This design was run with modified .lib files in place of the original ASAP7 PDK's. Gate delays, capacitances and power were changed (see the excerpt below), so these are not the results of the original ASAP7. The PDK's .lef, .gds and wire RC files are unchanged.

**src/rtl/cpu_run_ctrl_pkg.sv**
```systemverilog
// Shared definitions for the CPU run controller: reset levels, FSM encoding and
// default parameter values.
package cpu_run_ctrl_pkg;

  localparam logic RstEnable  = 1'b1;
  localparam logic RstDisable = 1'b0;

  typedef enum logic [1:0] {
    StIdle    = 2'd0,
    StRstHold = 2'd1,
    StRun     = 2'd2,
    StDone    = 2'd3
  } run_state_e;

  localparam int unsigned PcWDefault       = 32;
  localparam int unsigned RstCyclesDefault = 4;
  localparam int unsigned MaxCyclesDefault = 90;
  localparam int unsigned HaltStableDefault = 8;
  localparam int unsigned SigRegDefault    = 31;
  localparam logic [31:0] PassValueDefault = 32'h1;

endpackage

```
**src/rtl/cpu_run_ctrl_halt_detector.sv**
```systemverilog
// PC-stability tracker: flags a halt when HALT_STABLE consecutive valid samples
// carry the same PC. Invalid cycles hold the tracking state.
module halt_detector #(
  parameter int unsigned PC_W        = 32,
  parameter int unsigned HALT_STABLE = 8
) (
  input  logic            clk,
  input  logic            rst,
  input  logic            clear,
  input  logic [PC_W-1:0] pc,
  input  logic            pc_valid,
  output logic            halted
);

  localparam int unsigned     CntW   = $clog2(HALT_STABLE + 1);
  localparam logic [CntW-1:0] CntMax = CntW'(HALT_STABLE);

  logic [PC_W-1:0] last_pc_q, last_pc_d;
  logic [CntW-1:0] stable_cnt_q, stable_cnt_d;

  always_comb begin
    stable_cnt_d = stable_cnt_q;
    last_pc_d    = last_pc_q;
    if (pc_valid) begin
      if (pc == last_pc_q) begin
        // Saturate so a long stall cannot wrap back below the threshold.
        if (stable_cnt_q != CntMax) begin
          stable_cnt_d = stable_cnt_q + 1'b1;
        end
      end else begin
        stable_cnt_d = CntW'(1);
        last_pc_d    = pc;
      end
    end
  end

  // Combinational so the controller sees the halt in the same cycle as the final sample.
  assign halted = (stable_cnt_d == CntMax);

  always_ff @(posedge clk) begin
    if (rst || clear) begin
      stable_cnt_q <= '0;
      last_pc_q    <= '0;
    end else begin
      stable_cnt_q <= stable_cnt_d;
      last_pc_q    <= last_pc_d;
    end
  end

endmodule

```
**src/rtl/cpu_run_ctrl.sv**
```systemverilog
// CPU run controller: holds the core in reset, runs it until it halts or times
// out, and reports pass/fail from the signature register writes.
module cpu_run_ctrl
  import cpu_run_ctrl_pkg::*;
#(
  parameter int unsigned PC_W        = PcWDefault,
  parameter int unsigned RST_CYCLES  = RstCyclesDefault,
  parameter int unsigned MAX_CYCLES  = MaxCyclesDefault,
  parameter int unsigned HALT_STABLE = HaltStableDefault,
  parameter int unsigned SIG_REG     = SigRegDefault,
  parameter logic [31:0] PASS_VALUE  = PassValueDefault
) (
  input  logic            clk,
  input  logic            rst,
  input  logic            start,
  input  logic [PC_W-1:0] core_pc,
  input  logic            core_pc_valid,
  input  logic            wb_we,
  input  logic [4:0]      wb_addr,
  input  logic [31:0]     wb_data,
  output logic            core_rst,
  output logic            running,
  output logic            done,
  output logic            pass,
  output logic            fail,
  output logic            timeout,
  output logic [31:0]     cycle_count,
  output logic [31:0]     signature
);

  localparam logic [4:0]  SigAddr   = 5'(SIG_REG);
  localparam logic [31:0] HoldLast  = 32'(RST_CYCLES - 1);
  localparam logic [31:0] TimeoutAt = 32'(MAX_CYCLES - 1);

  run_state_e  state_q;
  logic [31:0] hold_cnt_q;
  logic        accept;
  logic        halted;
  logic [31:0] sig_next;
  logic        sig_ok;

  assign accept   = start && ((state_q == StIdle) || (state_q == StDone));
  // A signature write in the final RUN cycle still counts toward the verdict.
  assign sig_next = (wb_we && (wb_addr == SigAddr)) ? wb_data : signature;
  assign sig_ok   = (sig_next == PASS_VALUE);

  halt_detector #(
    .PC_W        (PC_W),
    .HALT_STABLE (HALT_STABLE)
  ) u_halt_detector (
    .clk      (clk),
    .rst      (rst),
    .clear    (accept),
    .pc       (core_pc),
    .pc_valid (core_pc_valid),
    .halted   (halted)
  );

  always_ff @(posedge clk) begin
    if (rst == RstEnable) begin
      state_q     <= StIdle;
      hold_cnt_q  <= '0;
      core_rst    <= RstEnable;
      running     <= 1'b0;
      done        <= 1'b0;
      pass        <= 1'b0;
      fail        <= 1'b0;
      timeout     <= 1'b0;
      cycle_count <= '0;
      signature   <= '0;
    end else begin
      unique case (state_q)
        StIdle, StDone: begin
          if (start) begin
            state_q     <= StRstHold;
            hold_cnt_q  <= '0;
            core_rst    <= RstEnable;
            running     <= 1'b0;
            done        <= 1'b0;
            pass        <= 1'b0;
            fail        <= 1'b0;
            timeout     <= 1'b0;
            cycle_count <= '0;
            signature   <= '0;
          end
        end
        StRstHold: begin
          if (hold_cnt_q == HoldLast) begin
            state_q  <= StRun;
            core_rst <= RstDisable;
            running  <= 1'b1;
          end else begin
            hold_cnt_q <= hold_cnt_q + 32'd1;
          end
        end
        StRun: begin
          cycle_count <= cycle_count + 32'd1;
          signature   <= sig_next;
          // Halt takes priority over a coincident timeout.
          if (halted) begin
            state_q  <= StDone;
            core_rst <= RstEnable;
            running  <= 1'b0;
            done     <= 1'b1;
            pass     <= sig_ok;
            fail     <= !sig_ok;
            timeout  <= 1'b0;
          end else if (cycle_count == TimeoutAt) begin
            state_q  <= StDone;
            core_rst <= RstEnable;
            running  <= 1'b0;
            done     <= 1'b1;
            pass     <= 1'b0;
            fail     <= 1'b1;
            timeout  <= 1'b1;
          end
        end
        default: begin
          state_q  <= StIdle;
          core_rst <= RstEnable;
          running  <= 1'b0;
          done     <= 1'b0;
        end
      endcase
    end
  end

endmodule

```
**config.mk**
```make
export PLATFORM = asap7
export DESIGN_NAME = cpu_run_ctrl
export DESIGN_NICKNAME = d
export VERILOG_FILES = /design/src/rtl/cpu_run_ctrl_pkg.sv /design/src/rtl/cpu_run_ctrl_halt_detector.sv /design/src/rtl/cpu_run_ctrl.sv
export SDC_FILE = /design/constraint.sdc
export NUM_CORES = 1
export LEC_CHECK = 0
export ABC_AREA = 1
export ABC_CLOCK_PERIOD_IN_PS = 988
export BUFFER_PORTS_ARGS = -buffer_cell BUFx2_ASAP7_75t_R
export CAP_MARGIN = 5
export CELL_PAD_IN_SITES_DETAIL_PLACEMENT = 0
export CELL_PAD_IN_SITES_GLOBAL_PLACEMENT = 2
export CORE_ASPECT_RATIO = 0.75
export CORE_MARGIN = 1
export CORE_UTILIZATION = 25
export CORNER = TC
export CTS_CLUSTER_SIZE = 24
export DETAILED_ROUTE_END_ITERATION = 10
export PLACE_DENSITY_LB_ADDON = 0.1
export SLEW_MARGIN = 10
export SYNTH_ARGS = -nofsm -noshare
export SYNTH_HDL_FRONTEND = slang
export SYNTH_HIERARCHICAL = 1
export SYNTH_MINIMUM_KEEP_SIZE = 0
export SYNTH_SLANG_ARGS = --single-unit
export TC_NLDM_LIB_FILES = /design/modified/asap7sc7p5t_AO_RVT_TT_nldm_211120.lib /design/modified/asap7sc7p5t_INVBUF_RVT_TT_nldm_220122.lib /design/modified/asap7sc7p5t_OA_RVT_TT_nldm_211120.lib /design/modified/asap7sc7p5t_SIMPLE_RVT_TT_nldm_211120.lib /design/modified/asap7sc7p5t_SEQ_RVT_TT_nldm_220123.lib
```
**constraint.sdc**
```tcl
# times in ps, capacitances in fF
create_clock -name clk -period 988 [get_ports clk]
set_input_delay 148.2 -clock clk [delete_from_list [all_inputs] [get_ports clk]]
set_output_delay 148.2 -clock clk [all_outputs]
set_load 2 [all_outputs]
```
**asap7_excerpts/config.mk**
```make
# Some lines of asap7/config.mk
# A value set with ?= is a default, which the design's own settings replace.
export DONT_USE_CELLS          = *x1p*_ASAP7* *xp*_ASAP7*
export DONT_USE_CELLS          += SDF* ICG*
export PLACE_DENSITY ?= 0.60
export MIN_ROUTING_LAYER       ?= M2
export MIN_CLK_ROUTING_LAYER   ?= M4
export MAX_ROUTING_LAYER       ?= M7
```
**asap7_excerpts/tech.lef**
```lef
# Some lines of asap7/lef/asap7_tech_1x_201209.lef
LAYER M1
  TYPE ROUTING ;
  DIRECTION VERTICAL ;
  PITCH 0.036 ;
  WIDTH 0.018 ;
END M1
LAYER M2
  TYPE ROUTING ;
  DIRECTION HORIZONTAL ;
  WIDTH 0.018 ;
  PITCH 0.045 0.036 ;
END M2
LAYER M3
  TYPE ROUTING ;
  DIRECTION VERTICAL ;
  PITCH 0.036 ;
  WIDTH 0.018 ;
END M3
LAYER M4
  TYPE ROUTING ;
  DIRECTION HORIZONTAL ;
  PITCH 0.048 ;
  WIDTH 0.024 ;
END M4
LAYER M5
  TYPE ROUTING ;
  DIRECTION VERTICAL ;
  PITCH 0.048 ;
  WIDTH 0.024 ;
END M5
LAYER M6
  TYPE ROUTING ;
  DIRECTION HORIZONTAL ;
  PITCH 0.064 ;
  WIDTH 0.032 ;
END M6
LAYER M7
  TYPE ROUTING ;
  DIRECTION VERTICAL ;
  PITCH 0.064 ;
  WIDTH 0.032 ;
  TYPE ROUTING ;
  DIRECTION VERTICAL ;
END M7
# Some lines of asap7/lef/asap7sc7p5t_28_R_1x_220121a.lef
SITE asap7sc7p5t
  CLASS CORE ;
  SIZE 0.054 BY 0.270 ;
END asap7sc7p5t
```
**asap7_excerpts/setRC.tcl**
```tcl
# Some lines of asap7/setRC.tcl
# kohm/um and fF/um, for estimates until the routed wires are extracted.
set_layer_rc -layer M2 -resistance 4.62311E-02 -capacitance 1.84542E-01
set_layer_rc -layer M3 -resistance 3.63251E-02 -capacitance 1.53955E-01
set_layer_rc -layer M4 -resistance 2.03083E-02 -capacitance 1.89434E-01
set_layer_rc -layer M5 -resistance 1.93005E-02 -capacitance 1.71593E-01
set_layer_rc -layer M6 -resistance 1.18619E-02 -capacitance 1.76146E-01
set_layer_rc -layer M7 -resistance 1.25311E-02 -capacitance 1.47030E-01
set_wire_rc -signal -resistance 3.23151E-02 -capacitance 1.73323E-01
set_wire_rc -clock -resistance 5.13971E-02 -capacitance 1.44549E-01
```
**asap7_excerpts/modified/cells.lib**
```liberty
/* modified .lib (not the original values) */
/* Excerpt of the modified library that the flow read. Cells: for some kinds of gate, the type with
   the most instances after synthesis of the first run. It also covers part of the worst setup path
   after synthesis of the first run. Delay tables are given for some arcs of that path, cut to the
   rows and columns near its slews and loads. Of an arc's conditions, only those that set its delay
   on the path are kept. Further tables are examples, with their first few index points only. All
   files have the units and conditions of the first. Other cells, attributes and tables are omitted.
   */
/* /design/modified/asap7sc7p5t_AO_RVT_TT_nldm_211120.lib (modified) */
library (asap7sc7p5t_AO_RVT_TT_nldm_211120) {
  delay_model : table_lookup;
  capacitive_load_unit (1,ff);
  leakage_power_unit : "1pW";
  time_unit : "1ps";
  voltage_unit : "1V";
  nom_voltage : 0.7;
  lu_table_template (delay_template_7x7_x1) {
    variable_1 : input_net_transition;
    variable_2 : total_output_net_capacitance;
  }
  cell (AO21x1_ASAP7_75t_R) {
    area : 0.08748;
    leakage_power () {
      value : 226.893;
    }
    pin (Y) {
      direction : output;
      function : "(A1 * A2) + (B)";
      max_capacitance : 46.08;
      timing () {
        related_pin : "A1";
        timing_sense : positive_unate;
        timing_type : combinational;
        cell_rise (delay_template_7x7_x1) {
          index_1 ("5, 10, 20");
          index_2 ("0.72, 1.44, 2.88");
          values ( \
            "27.767, 33.217, 43.1201", \
            "29.6121, 35.0594, 44.9534", \
            "33.0012, 38.4542, 48.3684" \
          );
        }
      }
    }
    pin (A1) {
      direction : input;
      capacitance : 0.739513;
    }
    pin (A2) {
      direction : input;
      capacitance : 0.758127;
    }
    pin (B) {
      direction : input;
      capacitance : 0.75908;
    }
  }
}
/* /design/modified/asap7sc7p5t_INVBUF_RVT_TT_nldm_220122.lib (modified) */
library (asap7sc7p5t_INVBUF_RVT_TT_nldm_211120) {
  lu_table_template (delay_template_7x7_x1) {
    variable_1 : input_net_transition;
    variable_2 : total_output_net_capacitance;
  }
  cell (BUFx12f_ASAP7_75t_R) {
    area : 0.26244;
    pin (Y) {
      direction : output;
      function : "A";
      max_capacitance : 368.64;
      timing () {
        related_pin : "A";
        timing_sense : positive_unate;
        timing_type : combinational;
        cell_rise (delay_template_7x7_x1) {
          index_1 ("5, 10, 20, 40, 80");
          index_2 ("11.52, 23.04, 46.08");
          values ( \
            "21.6857, 27.1717, 37.3414", \
            "23.8473, 29.3392, 39.542", \
            "27.7765, 33.2722, 43.4449", \
            "33.7969, 39.4038, 49.6185", \
            "42.0941, 47.7434, 58.0165" \
          );
        }
      }
    }
    pin (A) {
      direction : input;
      capacitance : 2.9286;
    }
  }
  cell (BUFx2_ASAP7_75t_R) {
    area : 0.0729;
    leakage_power () {
      value : 246.931;
    }
    pin (Y) {
      direction : output;
      function : "A";
      max_capacitance : 92.16;
    }
    pin (A) {
      direction : input;
      capacitance : 0.667849;
    }
  }
  cell (INVx1_ASAP7_75t_R) {
    area : 0.04374;
    leakage_power () {
      value : 56.2747;
    }
    pin (Y) {
      direction : output;
      function : "!A";
      max_capacitance : 46.08;
      timing () {
        related_pin : "A";
        timing_sense : negative_unate;
        timing_type : combinational;
        cell_fall (delay_template_7x7_x1) {
          index_1 ("10, 20, 40");
          index_2 ("2.88, 5.76");
          values ( \
            "18.8427, 30.6695", \
            "23.3702, 35.1752", \
            "31.2207, 44.5122" \
          );
        }
      }
    }
    pin (A) {
      direction : input;
      capacitance : 0.77491;
    }
  }
}
/* /design/modified/asap7sc7p5t_OA_RVT_TT_nldm_211120.lib (modified) */
library (asap7sc7p5t_OA_RVT_TT_nldm_211120) {
  lu_table_template (delay_template_7x7_x1) {
    variable_1 : input_net_transition;
    variable_2 : total_output_net_capacitance;
  }
  power_lut_template (power_template_7x7_x1) {
    variable_1 : input_transition_time;
    variable_2 : total_output_net_capacitance;
  }
  cell (OA21x2_ASAP7_75t_R) {
    area : 0.10206;
    pin (Y) {
      direction : output;
      function : "(A1 * B) + (A2 * B)";
      max_capacitance : 92.16;
      timing () {
        related_pin : "A1";
        timing_sense : positive_unate;
        timing_type : combinational;
        cell_rise (delay_template_7x7_x1) {
          index_1 ("20, 40, 80");
          index_2 ("2.88, 5.76");
          values ( \
            "28.2934, 34.4246", \
            "33.7138, 39.8285", \
            "41.1734, 47.3518" \
          );
        }
      }
    }
    pin (A1) {
      direction : input;
      capacitance : 0.704449;
    }
    pin (A2) {
      direction : input;
      capacitance : 0.742812;
    }
    pin (B) {
      direction : input;
      capacitance : 0.727271;
    }
  }
  cell (OAI21x1_ASAP7_75t_R) {
    area : 0.11664;
    leakage_power () {
      value : 189.115;
    }
    pin (Y) {
      direction : output;
      function : "(!A1 * !A2) + (!B)";
      max_capacitance : 46.08;
      internal_power () {
        related_pin : "B";
        when : "(!A1 * A2)";
        rise_power (power_template_7x7_x1) {
          index_1 ("5, 10, 20");
          index_2 ("0.72, 1.44");
          values ( \
            "0.516824, 0.522375", \
            "0.50177, 0.511824", \
            "0.495228, 0.498166" \
          );
        }
      }
    }
    pin (A1) {
      direction : input;
      capacitance : 1.41275;
    }
    pin (A2) {
      direction : input;
      capacitance : 1.20967;
    }
    pin (B) {
      direction : input;
      capacitance : 1.58838;
    }
  }
}
/* /design/modified/asap7sc7p5t_SIMPLE_RVT_TT_nldm_211120.lib (modified) */
library (asap7sc7p5t_SIMPLE_RVT_TT_nldm_211120) {
  lu_table_template (delay_template_7x7_x1) {
    variable_1 : input_net_transition;
    variable_2 : total_output_net_capacitance;
  }
  power_lut_template (power_template_7x7_x1) {
    variable_1 : input_transition_time;
    variable_2 : total_output_net_capacitance;
  }
  cell (AND3x1_ASAP7_75t_R) {
    area : 0.08748;
    leakage_power () {
      value : 105.798;
    }
    pin (Y) {
      direction : output;
      function : "(A * B * C)";
      max_capacitance : 46.08;
      timing () {
        related_pin : "A";
        timing_sense : positive_unate;
        timing_type : combinational;
        cell_rise (delay_template_7x7_x1) {
          index_1 ("5, 10, 20");
          index_2 ("0.72, 1.44");
          values ( \
            "31.9787, 37.501", \
            "33.8705, 39.4619", \
            "38.055, 43.4857" \
          );
        }
      }
    }
    pin (A) {
      direction : input;
      capacitance : 0.572062;
    }
    pin (B) {
      direction : input;
      capacitance : 0.536425;
    }
    pin (C) {
      direction : input;
      capacitance : 0.535721;
    }
  }
  cell (NAND2x1_ASAP7_75t_R) {
    area : 0.08748;
    leakage_power () {
      value : 142.327;
    }
    pin (Y) {
      direction : output;
      function : "(!A) + (!B)";
      max_capacitance : 46.08;
    }
    pin (A) {
      direction : input;
      capacitance : 1.0892;
    }
    pin (B) {
      direction : input;
      capacitance : 1.08936;
    }
  }
  cell (NAND2x2_ASAP7_75t_R) {
    area : 0.1458;
    pin (Y) {
      direction : output;
      function : "(!A) + (!B)";
      max_capacitance : 92.16;
      timing () {
        related_pin : "B";
        timing_sense : negative_unate;
        timing_type : combinational;
        cell_rise (delay_template_7x7_x1) {
          index_1 ("20, 40, 80");
          index_2 ("1.44, 2.88");
          values ( \
            "24.0769, 30.2855", \
            "32.1937, 40.5371", \
            "43.7254, 55.3071" \
          );
        }
      }
    }
    pin (A) {
      direction : input;
      capacitance : 2.11425;
    }
    pin (B) {
      direction : input;
      capacitance : 2.24347;
    }
  }
  cell (NOR2x1_ASAP7_75t_R) {
    area : 0.08748;
    leakage_power () {
      value : 160.022;
    }
    pin (Y) {
      direction : output;
      function : "(!A * !B)";
      max_capacitance : 46.08;
      timing () {
        related_pin : "A";
        timing_sense : negative_unate;
        timing_type : combinational;
        cell_fall (delay_template_7x7_x1) {
          index_1 ("10, 20, 40, 80");
          index_2 ("0.72, 1.44, 2.88");
          values ( \
            "11.4225, 14.1147, 19.3094", \
            "14.8905, 17.9052, 23.2139", \
            "19.739, 23.969, 30.5909", \
            "26.6902, 32.0553, 41.2003" \
          );
        }
      }
      internal_power () {
        related_pin : "B";
        rise_power (power_template_7x7_x1) {
          index_1 ("5, 10");
          index_2 ("0.72, 1.44, 2.88");
          values ( \
            "0.248608, 0.253481, 0.256982", \
            "0.240727, 0.248224, 0.250303" \
          );
        }
      }
    }
    pin (A) {
      direction : input;
      capacitance : 1.06144;
    }
    pin (B) {
      direction : input;
      capacitance : 1.07821;
    }
  }
  cell (OR3x1_ASAP7_75t_R) {
    area : 0.08748;
    leakage_power () {
      value : 87.92;
    }
    pin (Y) {
      direction : output;
      function : "(A) + (B) + (C)";
      max_capacitance : 46.08;
      timing () {
        related_pin : "A";
        timing_sense : positive_unate;
        timing_type : combinational;
        cell_rise (delay_template_7x7_x1) {
          index_1 ("5, 10");
          index_2 ("0.72, 1.44, 2.88");
          values ( \
            "15.5665, 19.147, 25.9514", \
            "17.5271, 21.1008, 27.916" \
          );
        }
      }
    }
    pin (A) {
      direction : input;
      capacitance : 0.804452;
    }
    pin (B) {
      direction : input;
      capacitance : 0.752164;
    }
    pin (C) {
      direction : input;
      capacitance : 0.752553;
    }
  }
  cell (XNOR2x2_ASAP7_75t_R) {
    area : 0.16038;
    leakage_power () {
      value : 345.344;
    }
    pin (Y) {
      direction : output;
      function : "(A * B) + (!A * !B)";
      max_capacitance : 92.16;
      timing () {
        related_pin : "A";
        timing_sense : negative_unate;
        timing_type : combinational;
        when : "!B";
        cell_rise (delay_template_7x7_x1) {
          index_1 ("5, 10");
          index_2 ("1.44, 2.88, 5.76");
          values ( \
            "29.223, 32.5742, 38.6371", \
            "30.5788, 33.9211, 40.002" \
          );
        }
      }
    }
    pin (A) {
      direction : input;
      capacitance : 1.21582;
    }
    pin (B) {
      direction : input;
      capacitance : 1.17544;
    }
  }
}
/* /design/modified/asap7sc7p5t_SEQ_RVT_TT_nldm_220123.lib (modified) */
library (asap7sc7p5t_SEQ_RVT_TT_nldm_220123) {
  lu_table_template (delay_template_7x7) {
    variable_1 : input_net_transition;
    variable_2 : total_output_net_capacitance;
  }
  power_lut_template (passive_power_template_7x1) {
    variable_1 : input_transition_time;
  }
  cell (DFFHQNx1_ASAP7_75t_R) {
    area : 0.2916;
    leakage_power () {
      value : 420.419;
    }
    pin (QN) {
      direction : output;
      function : "IQN";
      max_capacitance : 46.08;
      timing () {
        related_pin : "CLK";
        timing_sense : non_unate;
        timing_type : rising_edge;
        cell_rise (delay_template_7x7) {
          index_1 ("5, 10, 20");
          index_2 ("0.72, 1.44");
          values ( \
            "54.3873, 60.0399", \
            "56.3891, 62.0481", \
            "60.1687, 65.8293" \
          );
        }
      }
    }
    pin (CLK) {
      direction : input;
      capacitance : 0.474736;
      internal_power () {
        when : "(!D * !QN)";
        fall_power (passive_power_template_7x1) {
          index_1 ("5, 10, 20");
          values ( \
            "0.631221, 0.627446, 0.620957" \
          );
        }
      }
    }
    pin (D) {
      direction : input;
      capacitance : 0.558822;
    }
    ff (IQN,IQNN) {
      clocked_on : "CLK";
      next_state : "!D";
    }
  }
}
```
Results with the modified .lib:
=== The excerpt's cells in the synthesized netlist of the first run ===
{| class="wikitable"
|+ Instances and area
! cell !! count !! area of all instances (um^2)
|-
| INVx1 || 184 || 8.048
|-
| NOR2x1 || 176 || 15.396
|-
| DFFHQNx1 || 140 || 40.824
|-
| OAI21x1 || 89 || 10.381
|-
| OA21x2 || 69 || 7.042
|-
| OR3x1 || 52 || 4.549
|-
| XNOR2x2 || 30 || 4.811
|-
| AND3x1 || 25 || 2.187
|-
| BUFx2 || 20 || 1.458
|-
| NAND2x1 || 17 || 1.487
|-
| AO21x1 || 12 || 1.050
|-
| NAND2x2 || 8 || 1.166
|-
| BUFx12f || 4 || 1.050
|-
| types not in the excerpt (27) || 261 || 34.759
|-
| all cells || 1,087 || 134.209
|}

=== Cell delays on the worst setup path before layout of the first run ===
Ideal clock, no wire load.

* Kind: input-to-reg
* Arrival at the input port: 148.2 ps

{| class="wikitable"
|+ Arcs
! cell !! pins !! edges !! slew at the input (ps) !! fanout !! output load (fF) !! arc delay (ps)
|-
| XNOR2x2 || A->Y || fall->rise || 0.0 || 1 || 1.02 || 26.9
|-
| NOR2x1 || A->Y || rise->fall || 11.3 || 1 || 2.24 || 17.5
|-
| NAND2x2 || B->Y || fall->rise || 22.7 || 1 || 1.02 || 23.3
|-
| NOR2x1 || A->Y || rise->fall || 23.0 || 1 || 2.03 || 21.1
|-
| NAND2x2 || A->Y || fall->rise || 23.6 || 2 || 2.11 || 32.5
|-
| OA21x2 || A1->Y || rise->rise || 34.4 || 1 || 2.93 || 32.3
|-
| BUFx12f || A->Y || rise->rise || 18.2 || 10 || 16.33 || 29.3
|-
| BUFx12f || A->Y || rise->rise || 21.9 || 10 || 17.14 || 31.0
|-
| NOR3x1 || A->Y || rise->fall || 22.8 || 2 || 2.65 || 23.1
|-
| NOR2x1 || A->Y || fall->rise || 31.5 || 1 || 0.77 || 17.0
|-
| INVx1 || A->Y || rise->fall || 21.7 || 3 || 3.22 || 25.4
|-
| NOR2x1 || A->Y || fall->rise || 32.3 || 3 || 3.09 || 28.7
|-
| OAI21x1 || A2->Y || rise->fall || 36.2 || 5 || 5.34 || 27.6
|-
| INVx1 || A->Y || fall->rise || 46.4 || 2 || 2.31 || 34.0
|-
| OA21x2 || B->Y || rise->rise || 39.9 || 1 || 0.56 || 25.9
|}

* Arrival time: 543.8 ps
* Data required time: 966.9 ps
* Slack: 423.1 ps

Results with the modified .lib:
==> results of run 1 <==
cell families after synthesis:
logic type	count (synthesis)	share of synthesized area [%]
AO/OA/AOI/OAI	230	20.4
XOR/XNOR	45	5.40
AND/OR/NAND/NOR	426	33.6
buffers and inverters	246	10.2
flip-flops	140	30.4
area by class of cell:
class,instances,area share [%]
Timing Repair Buffer,154,7.44
Tap cell,186,3.54
Clock buffer,17,3.47
Multi-Input combinational cell,701,52.1
Inverter,203,6.06
Clock inverter,14,0.705
Sequential cell,140,26.7
metrics by stage:
stage,hold WS (ps),area (sq um),std cells,setup slack [ps],util (%)
final,60.7,153,1415,294,28.7
after global routing,62.2,153,1415,250,28.7
after CTS,61.1,153,1415,278,28.7
after detailed placement,61.0,147,1384,291,27.5
after global placement,60.7,147,1384,299,27.5
after floorplan,59.6,134,1087,423,-
Yosys cell counts, drive strengths merged (3+ instances only):
library cell and count:
OA22 4, BUF 43, OA31 11, XOR2 13, OAI22 19, NAND2 25
OR4 25, AO32 8, INV 203, AND5 3, XNOR2 32, NOR2 235
NOR3 39, AND2 13, OA21 69, AND3 26, OA211 11, AO21 12
AOI21 5, DFFHQN 140, OR3 52, AND4 6, OAI21 89
routing by layer:
layer  vias up  part of all wire (%)  wire, microns  global-route usage [%]
M1        3766                     -              -                       -
M2        4892                    47           1530                    15.4
M3         273                    44           1400                    11.3
M4         109                   5.0            162                    2.09
M5           0                   3.8            122                    2.01
M6           0                     0              0                       0
M7           -                     0              0                       0
power breakdown:
part	switching (uW)	internal, uW
Clock	92.1	179
Sequential	6.48	196
Combinational	72.6	50.0
Total	171	426
sequential cells by signal, summed over array words and instances, names as in the netlist:
signal and count:
signature 32, u_halt_detector/last_pc_q 32, pass 1, cycle_count 32
done 1, hold_cnt_q 32, running 1, core_rst 1
state_q 2, fail 1, u_halt_detector/stable_cnt_q 4, timeout 1
final timing paths:
kind	from	to	slack, ps	depth (start not counted)
max	state_q[0]	u_halt_detector/stable_cnt_q[1]	294	9
max reg2reg	state_q[0]	u_halt_detector/stable_cnt_q[1]	294	9
min reg2reg	signature[15]	signature[15]	61	1
min	signature[15]	signature[15]	61	1
worst register-to-register path, stage by stage, from the launching register on:
cell,delay (ps)
DFFHQNx1_ASAP7_75t_R,89
INVx1_ASAP7_75t_R,29
NOR2x1_ASAP7_75t_R,52
INVx1_ASAP7_75t_R,30
BUFx3_ASAP7_75t_R,66
AND3x1_ASAP7_75t_R,136
NOR2x1_ASAP7_75t_R,36
BUFx3_ASAP7_75t_R,101
INVx1_ASAP7_75t_R,105
NOR3x1_ASAP7_75t_R,38
==> flow_results.org, run 1 <==
** Critical path
- The worst setup path is launched from a register.
- Bufs and invs on worst path :: 5
- The signal on the critical path passes through INVx1, NOR2x1, INVx1, BUFx3, AND3x1, NOR2x1, BUFx3, INVx1, NOR3x1.
- The worst setup path is of the reg -> reg kind.
- Largest delay contributor family on the critical path :: buffers and inverters
- Biggest cell delay along the critical path :: about 130 ps
- CP most frequent cell :: INVx1_ASAP7_75t_R
- Kind of end point of the critical path :: register
- Worst-path fanout max :: 34
- Data required time at the worst endpoint :: between 1000 and 1500 ps
- The slowest stage of the critical path belongs to the cell AND3x1_ASAP7_75t_R.
- Data arrives at the worst endpoint at 791 ps.

** Timing
- Based on the critical path, the design can be clocked at up to about 1400 MHz.
- Fin crit share :: 70.2%
- Final hold violation count :: 0
- Layout Skew :: 9.69 ps
- Setup repair after global routing missed its margin :: false
- The total count of max-transition violations in the final report came to 0.
- Setup total negative slack on the finished layout was measured at 0 ps.
- Minimum period implied by the final worst setup slack :: about 690 ps
- Slew Limit Headroom :: between 20% and 30%
- Setup violations remaining at the end of the flow were counted as 0.
- For the pin with the worst max-slew slack, the measured transition is roughly 250 ps.

** GRT
- The first global-routing pass estimated between 4 and 5 mm of wire.
- Maximum number of pins on one net before global-route repair :: 35
- For this run, the total global-route usage over all layers was measured as under 10%.
- Residual overflow from global routing :: 0
- The via count of the first global-routing pass was approximately 8900.

** Placed design
- The congestion estimate from routability-driven global placement came to 0.535.
- Port buffering added between 100 and 150 buffers.
- HPWL after detailed placement :: approximately 2.4 mm

** Final layout
- Number of inserted filler cells in the final layout :: approximately 2500
- Total area of sequential cells :: between 40 and 50 sq um
- The number of antenna diodes in the final layout is 0.
- Most common cell after layout, fill and taps aside :: INVx1_ASAP7_75t_R
- Area growth from synthesis to layout :: 14.0%
- Most used cells in the layout excluding fill and tap cells :: INVx1_ASAP7_75t_R, NOR2x1_ASAP7_75t_R, BUFx2_ASAP7_75t_R
- Share of layout cells above drive strength 1 :: 34.9%
- The final layout contains approximately 1300 nets.
- In the final layout, the multi-input gates occupy 79.7 sq um.

** Yosys
- DFFHQNx1_ASAP7_75t_R takes more of the synthesized area than any other cell.
- A synthesized cell averages 0.123 sq um.
- For this run, the number of Yosys warnings is 33.
- Asr flop ratio synth :: 0%
- The number of nets in the synthesized netlist is approximately 1200.
- Summed over its instances, the top area cell type makes up ~30% of the synthesized netlist area.
- Post-Synthesis Cells :: about 1100
- Flops & latches, synth :: 140
- Counting distinct cell types in the post-synthesis netlist gives 40.
- The cell area that synthesis handed to floorplanning was roughly 130 sq um.
- Largest cells by area after synthesis :: DFFHQNx1_ASAP7_75t_R, NOR2x1_ASAP7_75t_R, OAI21x1_ASAP7_75t_R
- Among all flip-flop cells after synthesis, the most frequent one is DFFHQNx1_ASAP7_75t_R.
- Sequential area share after synthesis :: 30.4%

** Clocking
- Post-CTS Hold Fix Bufs :: 0
- CTS Buf Count :: 17
- Clock tree synthesis found a total of 140 sinks.
- The number of gates resized after CTS was 0.
- The clock passes through at most 2 buffers.
- The clock tree synthesis step divided the H-tree into 4 levels.
- Clock-pin slew was measured on the worst setup and hold paths at approximately 17 ps.
- In this run the post-CTS setup repair buffer count came out at 0.
- Clock root cell :: BUFx8_ASAP7_75t_R
- TritonCTS clock tree :: done
- Skew-Pair Late Insertion Delay :: 111 ps

** Die
- Measured along the x axis, the die boundary spans between 20 and 30 microns.
- During I/O placement, the number of pins put on the boundary was approximately 140.
- Initial core utilization :: between 20% and 30%
- Die area :: roughly 630 sq um
- Core box area :: approximately 530 sq um
- Row generation in the floorplan step produced 74 rows.
- Chip Height :: around 22 microns

** Route
- Iteration-0 DRC count of the detailed router :: approximately 120
- Detailed-route DRC error count :: 0
- Via total after detailed routing :: ~9000
- Wires add up to 3.21 mm.
- DR pass1 iterations :: 3
- Wirelength per Cell :: 2.27 microns
- Vias per inst :: 6.39
- Once detail routing completed, the nets flagged for antenna violations numbered 0.

** Power and ir drop
- Pleak :: ~0.22 uW
- For this design the ratio of total power to cell area is just under 4000 mW/mm^2.
- Worst-case vdd ir drop :: between 1.5 and 2 mV
- Power comes to around 600 uW.

** Status
- The run finished with clean final reports.

** Min path
- The worst hold path belongs to the class reg -> reg.

** Flow run
- Max-cap violations :: 0
(Power assumes the default switching activity.)
==> inputs of run 2 (changes only) <==
--- a/config.mk
+++ b/config.mk
@@ -6,7 +6,7 @@
 export NUM_CORES = 1
 export LEC_CHECK = 0
 export ABC_AREA = 1
-export ABC_CLOCK_PERIOD_IN_PS = 988
+export ABC_CLOCK_PERIOD_IN_PS = 655
 export BUFFER_PORTS_ARGS = -buffer_cell BUFx2_ASAP7_75t_R
 export CAP_MARGIN = 5
 export CELL_PAD_IN_SITES_DETAIL_PLACEMENT = 0
==> constraint.sdc (replaced) <==
# times in ps, capacitances in fF
create_clock -name clk -period 655 [get_ports clk]
set_input_delay 98.25 -clock clk [delete_from_list [all_inputs] [get_ports clk]]
set_output_delay 98.25 -clock clk [all_outputs]
set_load 2 [all_outputs]
Results with the modified .lib:
==> flow_results.org, run 2 (same netlist as run 1, synthesis figures left out) <==
** Status
- Result of the run :: completed

** Timing
- Slew Limit Headroom :: a little under two fifths
- Counting I/O delays and the setup requirement, the final critical path takes between 500 and 600 ps.
- Setup repair after global routing left no endpoint under its margin.
- Dividing the final minimum period by the clock period gives approximately 80%.
- Final count of negative-setup-slack endpoints :: 0
- Max-slew violation count :: 0
- Clock skew on the completed layout was measured at approximately 10 ps.
- Final hold violation count :: 0
- FMAX :: approximately 1900 MHz
- Summed over all failing endpoints, the final setup total negative slack is 0 ps.
- For the pin with the worst max-slew slack, the measured transition is approximately 200 ps.
- Setup slack on the critical path of the routed design comes to 132 ps.

** Clocking
- In this run the clock root is driven by a BUFx8_ASAP7_75t_R.
- Skew-Pair Late Insertion Delay :: between 100 and 150 ps
- Total number of H-tree levels :: 4
- The tree built by TritonCTS fans out to 140 sinks.
- In this run, post-CTS repair resized a total of 0 instances.
- Clock Pin Slew Worst Setup and Hold Paths :: between 15 and 20 ps
- TritonCTS clock tree :: done
- For this design, the CTS-stage hold fixing added 0 buffers.
- The longest clock path from root to sink contains 2 buffers.
- CTS Buf Count :: 17
- Post-CTS timing repair inserted 0 buffers for setup.

** Route
- The routed layout has roughly 9000 vias.
- In this run, the number of DRC markers left after iteration 0 of detailed routing was roughly 100.
- Detailed-route DRC error count :: 0
- Using the TritonRoute via totals, the vias-per-cell ratio works out to around 6.4.
- After detailed routing, the average wire length per cell comes to around 2.3 microns.
- DRT M2 WL :: about 1.6 mm
- In this run the remaining antenna-violating nets after routing total 0.
- Detailed routing placed a total of 178 microns of wire on M4.
- M3 wire length :: ~1.4 mm
- The routed design has between 3 and 4 mm of wire.
- The pre-antenna-repair detailed-routing pass consisted of 4 iterations.

** Min path
- Start point of the worst min-delay path :: core_pc[16]
- Worst hold path type :: in -> reg
- The worst hold path was traced through 3 stages.
- For hold timing, the worst endpoint is u_halt_detector/last_pc_q[16].

** Placed design
- Port Buffers :: around 140
- HPWL after detailed placement :: 2.46 mm
- Total placed cells including tap cells :: ~1400
- Worst-case setup slack after placement :: between 100 and 150 ps
- Cell area reported after detailed placement :: roughly 150 sq um
- The congestion estimate from routability-driven global placement came to ~0.54.

** Final layout
- Cells with a size suffix above 1 make up 35.3% of the layout.
- The filler cells instantiated in the layout total between 2000 and 3000.
- Most common cell after layout, fill and taps aside :: INVx1_ASAP7_75t_R
- Most used cells in the layout excluding fill and tap cells :: INVx1_ASAP7_75t_R, NOR2x1_ASAP7_75t_R, BUFx2_ASAP7_75t_R
- Number of standard cells in the layout, taps in and fillers out :: approximately 1400
- The finished cells cover about 150 sq um.
- The area growth from synthesis to layout is 14.7%.
- Antenna diode instance count :: 0
- Final layout net count :: 1297

** Die
- Core box area :: about 530 sq um
- Die area :: about 630 sq um
- Chip Height :: roughly 22 microns
- 144 I/O pins were placed.
- The die is roughly 29 microns wide.
- Once the floorplan was initialized, standard cells occupied 25.2% of the core.
- The floorplan has 74 rows.

** Critical path
- The worst setup path is captured at a register.
- The number of cells on the worst reg-to-reg path is 8.
- Worst-path fanout max :: 34
- Critical R2R Capture :: u_halt_detector/stable_cnt_q[2]
- Among all stages on the critical path, the largest delay is contributed by AND3x1_ASAP7_75t_R.
- Crit path DAT :: slightly above 600 ps
- Data required time at the worst endpoint :: 749 ps
- Walking the worst path, the cells encountered are INVx1, NOR2x1, INVx1, AND3x1, NOR2x1, BUFx6f, INVx1, NOR3x1.
- Kind of start point of the critical path :: register
- Among the stages of the critical path, the cell type that occurs most often is INVx1_ASAP7_75t_R.
- Broken down by cell family, the worst path's largest delay share belongs to simple AND/OR/NAND/NOR gates.
- Crit Path Category :: reg -> reg
- Across all register-to-register paths, the minimum setup slack is between 100 and 150 ps.
- Bufs and invs on worst path :: 4
- For this run, the slowest stage of the critical path takes 110 ps.
- The worst register-to-register path begins at state_q[0].

** Power and ir drop
- VDD sags by at most 3.16 mV.
- The design draws about 910 uW.
- Areal power density over the cells :: just under 6000 mW/mm^2
- Pleak :: between 0.2 and 0.25 uW

** GRT
- The first global-routing pass estimated 4.96 mm of wire.
- Maximum number of pins on one net before global-route repair :: 37
- The via count of the first global-routing pass came to ~9000.
- All-layer global routing usage :: approximately 6.3%
- Residual overflow from global routing :: 0

** Flow run
- The tool flagged a number of max-cap violations equal to 0.
-- run 2: worst max path at each step --
| stage | start | endpoint | slack (ps) | depth (start not counted) |
|---|---|---|---|---|
| after floorplan | core_pc[20] | running | 140 | 15 |
| final | state_q[0] | u_halt_detector/stable_cnt_q[2] | 132 | 8 |
| after global routing | state_q[0] | u_halt_detector/stable_cnt_q[1] | 102 | 8 |
| after global placement | core_pc_valid | core_rst | 123 | 14 |
| after CTS | state_q[0] | u_halt_detector/stable_cnt_q[2] | 124 | 8 |
| after detailed placement | core_pc_valid | core_rst | 120 | 14 |
-- run 2: layer usage --
metal / vias up / part of all wire (%) / track usage, %
M1: 3779 / - / -
M2: 4942 / 48 / 15.7
M3: 287 / 43 / 11.3
M4: 98 / 5.5 / 2.41
M5: 0 / 3.3 / 1.75
M6: 0 / 0 / 0
M7: - / 0 / 0
-- run 2: layout make-up --
type / count / area (sq um) / share of cell area, %
Timing Repair Buffer: 160 / 12.2 / 7.93
Clock buffer: 18 / 5.48 / 3.56
Multi-Input combinational cell: 701 / 79.7 / 51.8
Inverter: 203 / 9.27 / 6.02
Sequential cell: 140 / 40.8 / 26.5
Tap cell: 186 / 5.42 / 3.52
Clock inverter: 14 / 1.02 / 0.663
-- run 2: power breakdown --
group | switching (uW) | internal, uW
Combinational | 111 | 79.1
Sequential | 9.73 | 296
Clock | 137 | 277
-- run 2: per-stage QoR --
step | hold WS [ps] | util (%)
4_1_cts | 10.0 | 28.9
3_3_place_gp | 60.7 | 27.7
3_5_place_dp | 60.9 | 27.7
5_1_grt | 12.3 | 28.9
2_1_floorplan | 59.6 | -
6_report | 16.7 | 28.9
-- run 2: worst reg2reg max path, stage by stage, from the launching register on --
cell and delay [ps]:
DFFHQNx1_ASAP7_75t_R 92, INVx1_ASAP7_75t_R 30, NOR2x1_ASAP7_75t_R 21, INVx1_ASAP7_75t_R 45
AND3x1_ASAP7_75t_R 111, NOR2x1_ASAP7_75t_R 39, BUFx6f_ASAP7_75t_R 64, INVx1_ASAP7_75t_R 71
NOR3x1_ASAP7_75t_R 34
==> inputs of run 3 (changes only) <==
--- a/config.mk
+++ b/config.mk
@@ -6,7 +6,7 @@
 export NUM_CORES = 1
 export LEC_CHECK = 0
 export ABC_AREA = 1
-export ABC_CLOCK_PERIOD_IN_PS = 655
+export ABC_CLOCK_PERIOD_IN_PS = 450
 export BUFFER_PORTS_ARGS = -buffer_cell BUFx2_ASAP7_75t_R
 export CAP_MARGIN = 5
 export CELL_PAD_IN_SITES_DETAIL_PLACEMENT = 0
==> constraint.sdc (replaced) <==
# times in ps, capacitances in fF
create_clock -name clk -period 450 [get_ports clk]
set_input_delay 67.5 -clock clk [delete_from_list [all_inputs] [get_ports clk]]
set_output_delay 67.5 -clock clk [all_outputs]
set_load 2 [all_outputs]
Results with the modified .lib:
==> flow_results.org, run 3 (same netlist as run 1, synthesis figures left out) <==
** Status
- Result of the run :: completed

** Route
- Summed over all layers, the routed wires come to between 3 and 4 mm.
- Wirelength per Cell :: 2.22 microns
- Dividing the detail-routed via count by the number of cells gives 6.23.
- The first routing iteration left between 100 and 150 violations.
- For this run, the detailed router's first-pass iteration total came to 4.
- The detailed router placed 9274 vias in this run.
- Once detail routing completed, the nets flagged for antenna violations numbered 0.
- Detailed-route DRC error count :: 0

** Power and ir drop
- Of the total power, the share spent switching nets is between 20% and 30%.
- Areal power density over the cells :: 8380 mW/mm^2
- Pleak :: around 0.24 uW
- Net switching power figure :: between 300 and 400 uW
- The internal power of the cells totals 959 uW.
- Across the VDD grid, the largest voltage drop is roughly 4 mV.
- The design draws about 1300 uW.
- The share of total power dissipated in combinational logic is between 20% and 30%.
- The share of total power dissipated in sequential elements is between 30 and 40%.
- Per report_power, the clock group accounts for ~44% of the total.

** Timing
- The worst path meets setup with between 20 and 25 ps of slack.
- FMAX :: 2340 MHz
- The total count of max-transition violations in the final report came to 0.
- The number of failing hold endpoints at the final stage came to 0.
- For the pin with the worst max-slew slack, the measured transition is ~130 ps.
- Setup repair after global routing left no endpoint under its margin.
- Layout Skew :: 9.54 ps
- After layout, the minimum clock period comes to 427 ps.
- Final hold slack :: approximately 7.3 ps
- The worst pin sits at a relative slew slack of between 50 and 60%.
- Fin crit share :: between 90% and 100%
- Final count of negative-setup-slack endpoints :: 0

** Final layout
- The repair_antennas step left the layout with diodes totalling 0.
- The filler cells instantiated in the layout total 2576.
- After routing the design area is 160 sq um.
- For this run, the number of standard cells in the final layout without fillers is between 1000 and 1500.
- From synthesis to final layout, the design area changed by 19.4%.
- Share of layout cells above drive strength 1 :: 39.0%
- The library cell used most frequently in the layout, excluding fill and tap cells, is INVx1_ASAP7_75t_R.
- Registers take 40.8 sq um.
- Multi-input gate area in the final layout :: between 70 and 80 sq um
- The top cell types in the final layout, fill and taps aside, are INVx1_ASAP7_75t_R, NOR2x1_ASAP7_75t_R, BUFx2_ASAP7_75t_R.
- Final layout net count :: between 1000 and 1500

** Critical path
- Crit path max-delay cell type :: AO32x1_ASAP7_75t_R
- CP cell instances :: INVx1, NOR2x1, BUFx3, OA21x2, INVx1, AO32x1, OA21x2, AND2x2
- Start of the worst register-to-register path :: state_q[0]
- The critical path crosses 8 cells after its start point.
- The number of cells on the worst reg-to-reg path is 8.
- Endpoint of the worst setup timing path :: cycle_count[21]
- Crit path DAT :: between 500 and 600 ps
- Start point of the critical path :: state_q[0]
- Critical R2R Capture :: cycle_count[21]
- Biggest cell delay along the critical path :: around 90 ps
- Kind of end point of the critical path :: register
- Bufs and invs on worst path :: 3
- Kind of start point of the critical path :: register
- Register-to-Register Setup Slack :: between 20 and 25 ps
- Along the worst path, the maximum fanout reaches 11.
- Data on the critical path is required at its endpoint by 555 ps.
- Crit Path Category :: reg -> reg
- Largest delay contributor family on the critical path :: compound AO/OA/AOI/OAI gates

** Die
- Number of placement rows :: 74
- Core box area :: 533 sq um
- Chip Height :: 22.1 microns
- Die outline width :: approximately 29 microns
- The die covers around 630 sq um.
- Once the floorplan was initialized, standard cells occupied 25.2% of the core.
- 144 I/O pins were placed.

** Placed design
- Total placed cells including tap cells :: 1451
- The wire-length estimate of the detail-placed layout is roughly 2.5 mm.
- The count of buffers added on input and output ports is 143.
- Gp weighted congestion :: between 0.5 and 0.6
- The placed instances occupy a cell area of about 150 sq um.
- Before CTS, the worst setup slack after placement is -7.96 ps.

** GRT
- Entering global routing, the biggest net connects 31 pins.
- All-layer global routing usage :: about 6.4%
- Global routing finished with a remaining overflow of 0.
- Via count of the first global-routing pass :: 9213
- The first global-routing pass estimated between 5 and 6 mm of wire.

** Clocking
- TritonCTS clock tree :: done
- TritonCTS created 17 clock buffers.
- Once the clock tree was built, the resizer swapped 0 gates to a different size.
- Sinks on Clock Net :: 140
- In this run the deepest clock path goes through 2 buffers.
- Total number of H-tree levels :: 4
- Skew-Pair Late Insertion Delay :: around 110 ps
- Clock Pin Slew Worst Setup and Hold Paths :: ~18 ps
- Clock root cell :: BUFx8_ASAP7_75t_R

** Flow run
- Max-cap violations :: 0

** Min path
- The path class of the tightest hold or removal check is in -> reg.
- The worst hold path was traced through 4 stages.
run 3: cell count changes in the layout (fill, tap and decap cells not counted), moves of 2 or more:
| cell | change |
|---|---|
| BUFx3_ASAP7_75t_R | +57 |
| BUFx2_ASAP7_75t_R | +6 |
| BUFx6f_ASAP7_75t_R | +5 |
| INVx1_ASAP7_75t_R | -2 |
| INVx2_ASAP7_75t_R | +2 |
| INVx3_ASAP7_75t_R | -2 |
| INVx5_ASAP7_75t_R | +2 |
| NOR2x1_ASAP7_75t_R | -2 |
| NOR2x2_ASAP7_75t_R | +2 |
run 3: power by group through the flow:
stage	logic (uW)	clock network, uW	registers (uW)
final	303	596	445
after global placement	308	0	460
after CTS	309	608	444
after floorplan	238	0	458
after detailed placement	307	0	459
after global routing	319	621	444
run 3: worst min path at each step:
stage	startpoint	end
finish	wb_data[9]	signature[9]
global route	core_pc[17]	u_halt_detector/last_pc_q[17]
CTS	core_pc[17]	u_halt_detector/last_pc_q[17]
detailed placement	signature[10]	signature[10]
global placement	signature[10]	signature[10]
floorplan	timeout	timeout
run 3: area by class of cell:
cell class	count	area share (%)
multi-input cells	701	49.9
flip-flops and latches	140	25.5
inverters	203	5.80
clock buffers	17	3.31
well taps	186	3.38
repair buffers	228	11.5
clock inverters	14	0.673
run 3: worst register-to-register path, stage delays in order, from the launching register on:
cell	delay, ps
DFFHQNx1_ASAP7_75t_R	73
INVx1_ASAP7_75t_R	20
NOR2x1_ASAP7_75t_R	19
BUFx3_ASAP7_75t_R	42
OA21x2_ASAP7_75t_R	50
INVx1_ASAP7_75t_R	72
AO32x1_ASAP7_75t_R	93
OA21x2_ASAP7_75t_R	25
AND2x2_ASAP7_75t_R	29
run 3: metrics by stage:
| step | util (%) | TNS (ps) |
|---|---|---|
| 2_1_floorplan | - | -39.4 |
| 3_5_place_dp | 28.8 | -28.7 |
| 5_1_grt | 30.1 | 0 |
| 3_3_place_gp | 28.8 | -21.0 |
| 6_report | 30.1 | 0 |
| 4_1_cts | 30.1 | 0 |
run 3: per-layer routing:
| metal | up-vias | track usage, % | routed length [microns] |
|---|---|---|---|
| M5 | 0 | 1.76 | 107 |
| M7 | - | 0 | 0 |
| M1 | 3914 | - | - |
| M2 | 4992 | 16.0 | 1600 |
| M4 | 102 | 1.97 | 145 |
| M3 | 266 | 11.7 | 1450 |
| M6 | 0 | 0 | 0 |
run 3: repair_timing:
| item | 4_1_cts | 5_1_grt |
|---|---|---|
| endpoints found under the hold margin | 6 | 0 |
| setup buffers | 0 | 1 |
| endpoints found under the setup margin | 0 | 6 |
| hold buffers | 6 | 0 |
